==> src/rtl/serial_frame_tx.sv <==
// Parallel-to-serial framed transmitter: start bit, data LSB first, optional parity, stop bits.
// Every output except in_ready is driven from a flop loaded with the value for the next state.
module serial_frame_tx #(
  parameter int WIDTH  = 8,
  parameter int DIV    = 16,
  parameter int PARITY = 0,
  parameter int STOP   = 1
) (
  input  logic             clk,
  input  logic             rst,
  input  logic [WIDTH-1:0] in_data,
  input  logic             in_valid,
  output logic             in_ready,
  output logic             tx,
  output logic             busy,
  output logic             bit_strobe
);

  localparam int CNT_W = $clog2(DIV);
  localparam int BIT_W = $clog2(WIDTH + 1);

  typedef enum logic [2:0] {
    S_IDLE,
    S_START,
    S_DATA,
    S_PAR,
    S_STOP
  } state_t;

  state_t             state, state_nxt;
  logic [CNT_W-1:0]   cyc, cyc_nxt;
  logic [BIT_W-1:0]   bit_idx, bit_nxt;
  logic [WIDTH-1:0]   shift_reg, shift_nxt;
  logic               par_bit, par_nxt;
  logic               tx_nxt;
  logic               busy_nxt;
  logic               strobe_nxt;
  logic               cyc_last;
  logic               data_last;
  logic               stop_last;
  logic               accept;

  function automatic logic parity_of(input logic [WIDTH-1:0] w);
    return (^w) ^ (PARITY == 2);
  endfunction

  assign cyc_last  = (cyc == CNT_W'(DIV - 1));
  assign data_last = (bit_idx == BIT_W'(WIDTH - 1));
  assign stop_last = (bit_idx == BIT_W'(STOP - 1));

  // Ready is decoded from state and counters only, never from in_valid.
  assign in_ready = (state == S_IDLE) || ((state == S_STOP) && cyc_last && stop_last);
  assign accept   = in_valid && in_ready;

  always_comb begin
    state_nxt = state;
    cyc_nxt   = '0;
    bit_nxt   = bit_idx;
    shift_nxt = shift_reg;
    par_nxt   = par_bit;

    if (state != S_IDLE) begin
      cyc_nxt = cyc_last ? '0 : cyc + 1'b1;
    end

    // Parity is taken from the word as it is latched, so later in_data changes cannot leak in.
    if (accept) begin
      shift_nxt = in_data;
      par_nxt   = parity_of(in_data);
    end

    case (state)
      S_IDLE: begin
        if (accept) begin
          state_nxt = S_START;
          bit_nxt   = '0;
        end
      end
      S_START: begin
        if (cyc_last) begin
          state_nxt = S_DATA;
          bit_nxt   = '0;
        end
      end
      S_DATA: begin
        if (cyc_last) begin
          shift_nxt = shift_reg >> 1;
          if (data_last) begin
            bit_nxt   = '0;
            state_nxt = (PARITY != 0) ? S_PAR : S_STOP;
          end else begin
            bit_nxt = bit_idx + 1'b1;
          end
        end
      end
      S_PAR: begin
        if (cyc_last) begin
          state_nxt = S_STOP;
          bit_nxt   = '0;
        end
      end
      S_STOP: begin
        if (cyc_last) begin
          if (stop_last) begin
            bit_nxt   = '0;
            state_nxt = accept ? S_START : S_IDLE;
          end else begin
            bit_nxt = bit_idx + 1'b1;
          end
        end
      end
      default: begin
        state_nxt = S_IDLE;
        bit_nxt   = '0;
      end
    endcase

    case (state_nxt)
      S_START: tx_nxt = 1'b0;
      S_DATA:  tx_nxt = shift_nxt[0];
      S_PAR:   tx_nxt = par_nxt;
      default: tx_nxt = 1'b1;
    endcase

    busy_nxt   = (state_nxt != S_IDLE);
    strobe_nxt = (state_nxt != S_IDLE) && (cyc_nxt == '0);
  end

  // Control registers
  always_ff @(posedge clk or posedge rst) begin
    if (rst) begin
      state      <= S_IDLE;
      cyc        <= '0;
      bit_idx    <= '0;
      tx         <= 1'b1;
      busy       <= 1'b0;
      bit_strobe <= 1'b0;
    end else begin
      state      <= state_nxt;
      cyc        <= cyc_nxt;
      bit_idx    <= bit_nxt;
      tx         <= tx_nxt;
      busy       <= busy_nxt;
      bit_strobe <= strobe_nxt;
    end
  end

  // Data registers
  always_ff @(posedge clk) begin
    shift_reg <= shift_nxt;
    par_bit   <= par_nxt;
  end

endmodule

==> config.mk <==
export PLATFORM = asap7
export DESIGN_NAME = serial_frame_tx
export DESIGN_NICKNAME = d
export VERILOG_FILES = /design/src/rtl/serial_frame_tx.sv
export SDC_FILE = /design/constraint.sdc
export NUM_CORES = 1
export LEC_CHECK = 0
export ABC_AREA = 1
export CORE_MARGIN = 2.5
export CORE_UTILIZATION = 62
export CORNER = WC
export DETAILED_ROUTE_END_ITERATION = 8
export DONT_BUFFER_PORTS = 1
export PLACE_DENSITY = 0.8
export SKIP_LAST_GASP = 1
export SYNTH_ARGS = -nofsm -noshare
export SYNTH_HDL_FRONTEND = slang
export SYNTH_SLANG_ARGS = --single-unit
==> constraint.sdc <==
# times in ps, capacitances in fF
create_clock -name clk -period 490 [get_ports clk]
set_input_delay 98 -clock clk [delete_from_list [all_inputs] [get_ports clk]]
set_output_delay 98 -clock clk [all_outputs]
set_load 5 [all_outputs]
### Word-level counts from Yosys, hierarchy flattened

Cells that the tools add are included.

* flip-flop bits (word level): 23
* bits of input ports: 11
* output and inout bits: 4
* logic and storage cells: 59

* $add $sub $neg: 2
* equal/unequal tests: 13
* multiplexer cells: 23
* reductions and logical operators: 13

Operator list (count)
* two-way mux 4 bit: 8
* two-way mux 8 bit: 3
* two-way mux 3 bit: 7
* case mux 4 bit (4 select lines): 1
* case mux 3 bit (5 select lines): 1
* equality test 3 x 2 -> 1 bit (second input constant): 4
* adder 4 x 1 -> 4 bit (second input constant): 2
* zero test 4 bit: 2
* parity 8 bit: 1
* equality test 3 x 1 -> 1 bit (second input constant): 2
* != test 2 bit (second input constant): 3
* nonzero test 3 bit: 2
* equality test 4 x 3 -> 1 bit (second input constant): 1
* equality test 4 bit (second input constant): 1
* logical AND 1 bit: 4
* AND reduction 4 bit: 1
* equality test 3 bit (second input constant): 1
* zero test 3 bit: 1
* case mux 1 bit (3 select lines): 1
* two-way mux 1 bit: 2
* != test 2 x 1 -> 1 bit (second input constant): 1
* OR reduction 2 bit: 1
* logical OR 1 bit: 1

### Depth between registers and ports, before layout

Gate-level depths: netlist (run 1).

* word-level depth: 11
* gate-level depth with buffers: 8
* gate-level depth less buffers: 8

### Worst setup path after synthesis (run 1)

Ideal clock, no wire load.

* path type: flip-flop to flip-flop
* start: register state[1]
* end: register bit_idx[1]
* arrival time: 355.6 ps
* data required time: 454.9 ps
* setup slack: 99.3 ps
* stages on the path, launching flop included: 9
* path buffers: 0
* clock period less this slack: 390.7 ps
* cell sequence: DFFASRHQNx1 -> INVx1 -> AND3x1 -> INVx1 -> NAND2x1 -> INVx1 -> OR3x1 -> NOR2x1 -> AO21x1

* cells in the longest elaborated chain, start to end: 7

Ends and longest elaborated chain
* from (decl): RTL line 30 `state_t state, state_nxt;`
* from (signal assigned): RTL line 139 `state <= state_nxt;`
* equality test 3 bit: RTL line 52, 72
* logical AND 1 bit (2 in a row): RTL line 52 `assign in_ready = (state == S_IDLE) || ((state == S_STOP) && cyc_last && stop_last);`
* logical OR 1 bit: RTL line 52
* logical AND 1 bit: RTL line 53 `assign accept = in_valid && in_ready;`
* != test 2 bit (no line)
* AND reduction 4 bit (no line)
* to (signal assigned): RTL line 141 `bit_idx <= bit_nxt;`
* to (decl): RTL line 32 `logic [BIT_W-1:0] bit_idx, bit_nxt;`

Parallel ways exist; a longest one is shown, timed or not.
A chain may end at the register's enable or synchronous reset.

### Worst setup path in the final report (run 1)

* start: register cyc[2]
* end: output port in_ready

* cells in the longest elaborated chain, start to end: 4

Ends and longest elaborated chain
* from (decl): RTL line 31 `logic [CNT_W-1:0] cyc, cyc_nxt;`
* from (signal assigned): RTL line 140 `cyc <= cyc_nxt;`
* equality test 4 bit: RTL line 47 `assign cyc_last = (cyc == CNT_W'(DIV - 1));`
* logical AND 1 bit (2 in a row): RTL line 52
* logical OR 1 bit: RTL line 52
* to (decl): RTL line 13 `output logic in_ready,`

No other way between the ends.

==> results of run 1 <==
-- cell usage after synthesis --
cell type,count
OA211x2,2
NAND2x1,11
XNOR2x2,1
AO21x1,15
NAND2x2,1
AOI21x1,5
TIEHIx1,1
OA21x2,4
NAND3x2,1
NOR2x2,2
OAI21x1,6
XOR2x2,7
BUFx2,1
AND2x2,10
DFFASRHQNx1,14
AOI22x1,1
NOR2x1,9
INVx2,2
OR2x2,1
INVx1,31
OR3x1,7
AND3x1,8
DFFHQNx1,9
-- final cells by class --
class	instances	share of cell area [%]
well taps	38	5.27
flip-flops and latches	23	37.7
tie cells	14	2.91
multi-input cells	91	44.8
inverters	33	7.00
repair buffers	1	0.347
clock buffers	4	2.01
-- path summary, 6_finish.rpt --
| path | to | slack (ps) | cells past startpoint |
|---|---|---|---|
| max | in_ready | 19 | 4 |
| min | bit_idx[3]$_DFFE_PP0P_ | 31 | 2 |
| max reg2reg | shift_reg[5]$_DFF_P_ | 53 | 8 |
| min reg2reg | bit_idx[3]$_DFFE_PP0P_ | 85 | 1 |
| max in group asynchronous | tx$_DFF_PP1_ | 396 | 2 |
| min in group clk | tx$_DFF_PP1_ | 40 | 3 |
-- cell families after synthesis --
family,count (synthesis)
AND/OR/NAND/NOR,50
buffers and inverters,34
AO/OA/AOI/OAI,33
other,1
flip-flops,23
XOR/XNOR,8
-- worst reg2reg max path, delay by kind of cell (launching register included) --
kind            cells  stage delay [ps]
buf+inv             3              118
flops               1              118
simple gates        4              141
compound gates      1               40
-- where the power goes --
| group | switching, mW | total (mW) | internal, mW |
|---|---|---|---|
| Combinational | 0.00221 | 0.00533 | 0.00292 |
| Sequential | 0 | 0.0338 | 0.0337 |
| Clock | 0.0128 | 0.0245 | 0.0117 |
-- per-layer routing --
| layer | vias to the layer above | wire length, µm | global-route usage [%] |
|---|---|---|---|
| M1 | 482 | - | - |
| M2 | 638 | 109 | 6.47 |
| M3 | 49 | 132 | 6.10 |
| M4 | 12 | 30 | 1.89 |
| M5 | 0 | 19 | 1.58 |
| M6 | 0 | 0 | 0 |
| M7 | - | 0 | 0 |
-- per-stage QoR --
stage                     cell area (µm²)  hold WS, ps  setup WS (ps)  std cells  total power [mW]
final                                21.0         31.3           19.4        204            0.0636
after global placement               20.6         88.0           71.2        200            0.0405
after CTS                            21.0         31.5           18.1        204            0.0638
after detailed placement             20.6         87.4           63.9        200            0.0404
after floorplan                      19.5         82.7           99.3        162            0.0400
after global routing                 21.0         32.9           5.17        204            0.0654
==> impl_metrics.csv, run 1 <==
group,metric,value,unit
run_status,outcome,"finished, final reports clean",
clocking,clock_latency,71,ps
worst_setup_path,critPathCaptureType,"output port",
grt,grt_usage,3.26,%
layout,num-fill-cells,148,
clocking,cts_max_level,1,
layout,diodes,0,
sta,min_period_over_period,96.0,%
grt,grt_pass1_wl,475,µm
yosys,ys_seq_elements,23,
drt,wl,292,µm
clocking,cts_resized,0,
yosys,yosys_warnings,1,
layout,fin_util,75.2,%
clocking,cts_max_path_buffers,2,
clocking,cts.root.buffer_cell,"BUFx2",
sta,slew_headroom,70.4,%
power,power_density,3020,nW/µm²
yosys,synth-simple-area-share,25.1,%
yosys,syn_area,18.9,µm²
sta,final_max_slew_viol_count,0,
sta,worstMarginPinSlew,94.8,ps
floorplan,core,28.0,µm²
layout,regArea,7.93,µm²
layout,drive_above_1_share,21.7,%
grt,first_global_vias,1125,
floorplan,rows,19,
sta,fmax,2130,MHz
worst_setup_path,critPathTopFamily,"simple AND/OR/NAND/NOR gates",
sta,rsz0062_at_grt,"no",
clocking,postCtsSetupBuffers,0,
drt,drtIter0Drc,17,
clocking,cts_tree,"done",
worst_setup_path,crit_slowest_cell,"DFFASRHQNx1",
drt,vias,1181,
drt,dr.pass1.iters,2,
layout,largest_reg_flops,8,
yosys,ys_top_cells_by_area,"DFFASRHQNx1 28%, DFFHQNx1 14%, INVx1 7.2%",
layout,final_cell_mix,"31 x INVx1, 15 x AO21x1, 14 x DFFASRHQNx1, 14 x TIEHIx1, 11 x NAND2x1",
job,maxCapViolations,0,
worst_setup_path,start_kind,"flop",
grt,grt.overflow.total,0,
clocking,cts_made_buffers,3,
layout,final_common_cell,"INVx1",
placed_design,place.gp.congestion,0.490,
floorplan,io_pins,15,
worst_setup_path,r2r-start,"cyc[0]$_DFF_PP0_",
power,leakage,256,nW
floorplan,dieArea,111,µm²
worst_setup_path,critPathArrivalTime,373,ps
worst_setup_path,worstPathMaxFanout,7,
sta,final.min_clock_period,471,ps
layout,multi_input_area,9.42,µm²
yosys,synth_compound_area_share,17.9,%
drt,ant_nets,0,
worst_setup_path,required,392,ps
drt,viasPerCell,5.79,
floorplan,initial_core_util,67.7,%
drt,wl_per_cell,1.43,µm
yosys,synth-seq-area-share,41.9,%
layout,area_growth,11.1,%
clocking,clk_pin_slew,60,ps
sta,hold_violations,0,
worst_setup_path,slowest_delay,121,ps
worst_setup_path,crit_start,"cyc[2]$_DFF_PP0_",
floorplan,die_y,10.5,µm
grt,grt_max_degree,15,
sta,setup_tns,0,ps
hold_path,hold_path_class,"input port to async pin",
yosys,yosysTopAreaCell,"DFFASRHQNx1",
placed_design,hpwlAfterDp,247,µm
layout,nNetsFinal,178,
sta,fin_skew,6.92,ps
yosys,synth.avg_cell_area,0.127,µm²
drt,drc,0,
worst_setup_path,worstSetupPathType,"flop to output port",
yosys,synth_comb_area_leader,"simple AND/OR/NAND/NOR gates",
placed_design,numPortBuffers,0,
floorplan,die_w,10.5,µm
worst_setup_path,crit_chain,"NOR2x1 -> NAND2x2 -> OAI21x1 -> AND2x2",
yosys,synth-xor-area-share,6.77,%
power,irDropWorstVdd,2.03,mV
yosys,postSynthCellCount,149,
yosys,synth_cell_types,23,
worst_setup_path,path_buf_inv,0,
clocking,cts_hold_buf,0,
clocking,cts_sinks,23,
yosys,synthAdderAreaFrac,0,%
sta,setup_violations,0,
yosys,yosysTopAreaCellShare,28.0,%
(Power assumes the default switching activity.)
==> run 2: changes to the inputs <==
--- a/config.mk
+++ b/config.mk
@@ -11,7 +11,9 @@
 export CORNER = WC
 export DETAILED_ROUTE_END_ITERATION = 8
 export DONT_BUFFER_PORTS = 1
-export PLACE_DENSITY = 0.8
+export PLACE_DENSITY_LB_ADDON = 0.08
+export REMOVE_ABC_BUFFERS = 1
+export SKIP_CTS_REPAIR_TIMING = 1
 export SKIP_LAST_GASP = 1
 export SYNTH_ARGS = -nofsm -noshare
 export SYNTH_HDL_FRONTEND = slang
==> impl_metrics.csv, run 2 (synthesis results as in run 1) <==
group,metric,value,unit
layout,num-fill-cells,157,
sta,slew_headroom,71.5,%
floorplan,initial_core_util,67.7,%
sta,final_max_slew_viol_count,0,
clocking,cts_sinks,23,
placed_design,place.gp.congestion,0.490,
worst_setup_path,worstSetupPathType,"flop to output port",
power,irDropWorstVdd,1.31,mV
sta,min_period_over_period,96.0,%
drt,viasPerCell,5.83,
worst_setup_path,crit_slowest_cell,"DFFASRHQNx1",
worst_setup_path,critPathArrivalTime,372,ps
worst_setup_path,required,392,ps
sta,final.min_clock_period,470,ps
clocking,cts_tree,"done",
drt,vias,1190,
worst_setup_path,critPathTopFamily,"flip-flops",
power,power_density,3050,nW/µm²
sta,setup_tns,0,ps
worst_setup_path,start_kind,"flop",
placed_design,hpwlAfterDp,252,µm
worst_setup_path,slowest_delay,126,ps
layout,drive_above_1_share,21.7,%
placed_design,postPlaceCellArea,20.6,µm²
layout,area_growth,11.1,%
sta,rsz0062_at_grt,"no",
drt,wl,300,µm
floorplan,dieArea,111,µm²
grt,grt_max_degree,15,
sta,setup_violations,0,
layout,final_common_cell,"INVx1",
worst_setup_path,path_buf_inv,0,
layout,final_cell_mix,"31 x INVx1, 15 x AO21x1, 14 x DFFASRHQNx1, 14 x TIEHIx1, 11 x NAND2x1",
sta,fin_skew,8.52,ps
drt,ant_nets,0,
clocking,cts_made_buffers,3,
floorplan,io_pins,15,
job,maxCapViolations,0,
clocking,cts_max_path_buffers,2,
clocking,cts_max_level,1,
floorplan,die_w,10.5,µm
clocking,clock_latency,73,ps
floorplan,die_y,10.5,µm
drt,dr.pass1.iters,2,
placed_design,numPortBuffers,0,
clocking,cts.root.buffer_cell,"BUFx2",
sta,worstMarginPinSlew,91.3,ps
layout,diodes,0,
sta,fmax,2130,MHz
grt,grt_usage,3.39,%
layout,nNetsFinal,178,
grt,grt.overflow.total,0,
power,leakage,256,nW
drt,drc,0,
hold_path,hold_path_class,"input port to async pin",
layout,largest_reg_flops,8,
sta,whs,26.7,ps
sta,hold_violations,0,
worst_setup_path,worstPathMaxFanout,7,
drt,wl_per_cell,1.47,µm
layout,stdcell_area,21.0,µm²
worst_setup_path,critPathCaptureType,"output port",
run_status,outcome,"finished, final reports clean",
power,power.total,0.0641,mW
clocking,clk_pin_slew,63,ps
grt,grt_pass1_wl,505,µm
grt,first_global_vias,1217,
floorplan,core,28.0,µm²
worst_setup_path,crit_chain,"NOR2x2 -> NAND2x2 -> OAI21x1 -> AND2x2",
floorplan,rows,19,
drt,drtIter0Drc,21,
## run 2: cell counts in the layout (fill, tap and decap cells not counted)
No cell type changed its count.
## run 2: stage by stage
step | utilization, % | cells | worst slack, ps
after floorplan | - | 161 | 99.3
after global placement | 73.7 | 200 | 71.4
after detailed placement | 73.7 | 200 | 65.8
after CTS | 75.2 | 204 | 19.3
after global routing | 75.2 | 204 | 1.96
final | 75.2 | 204 | 19.8
## run 2: layout make-up
cell class                 instances  area [µm²]  share of cell area [%]
tie                               14       0.612                    2.91
inverter                          33        1.47                    7.00
timing repair buffer               1      0.0729                   0.347
clock buffer                       4       0.423                    2.01
multi-input combinational         91        9.42                    44.8
sequential                        23        7.93                    37.7
tap                               38        1.11                    5.27
## run 2: path summary, 6_finish.rpt
kind,from,endpoint,slack (ps),cells after the start
max reg2reg,cyc[0]$_DFF_PP0_,shift_reg[5]$_DFF_P_,51,8
min reg2reg,bit_idx[3]$_DFFE_PP0P_,bit_idx[3]$_DFFE_PP0P_,86,1
max,cyc[0]$_DFF_PP0_,in_ready,20,4
min,rst,bit_strobe$_DFF_PP0_,27,2
min in group clk,in_valid,tx$_DFF_PP1_,37,3
max in group asynchronous,rst,tx$_DFF_PP1_,401,2
## run 2: report_power, final
| part | internal, mW | switching [mW] | leakage [nW] | total, mW |
|---|---|---|---|---|
| sequential | 0.0337 | 0 | 53.0 | 0.0338 |
| clock | 0.0117 | 0.0132 | 7.07 | 0.0249 |
| combinational | 0.00292 | 0.00231 | 196 | 0.00542 |
| total | 0.0483 | 0.0155 | 256 | 0.0641 |
## run 2: worst reg2reg max path, stage by stage (launching register included)
cell	delay (ps)
DFFASRHQNx1	120
NOR2x2	37
NAND2x2	40
INVx2	34
AND2x2	41
INVx1	43
NAND2x1	23
INVx1	38
AO21x1	41
## run 2: routing by layer
metal  share of wire [%]  track usage, %  wire, µm
M2                    36            6.57       109
M3                    48            6.72       144
M4                    10            1.96        31
M5                   4.7            1.32        14
M6                     0               0         0
M7                     0               0         0
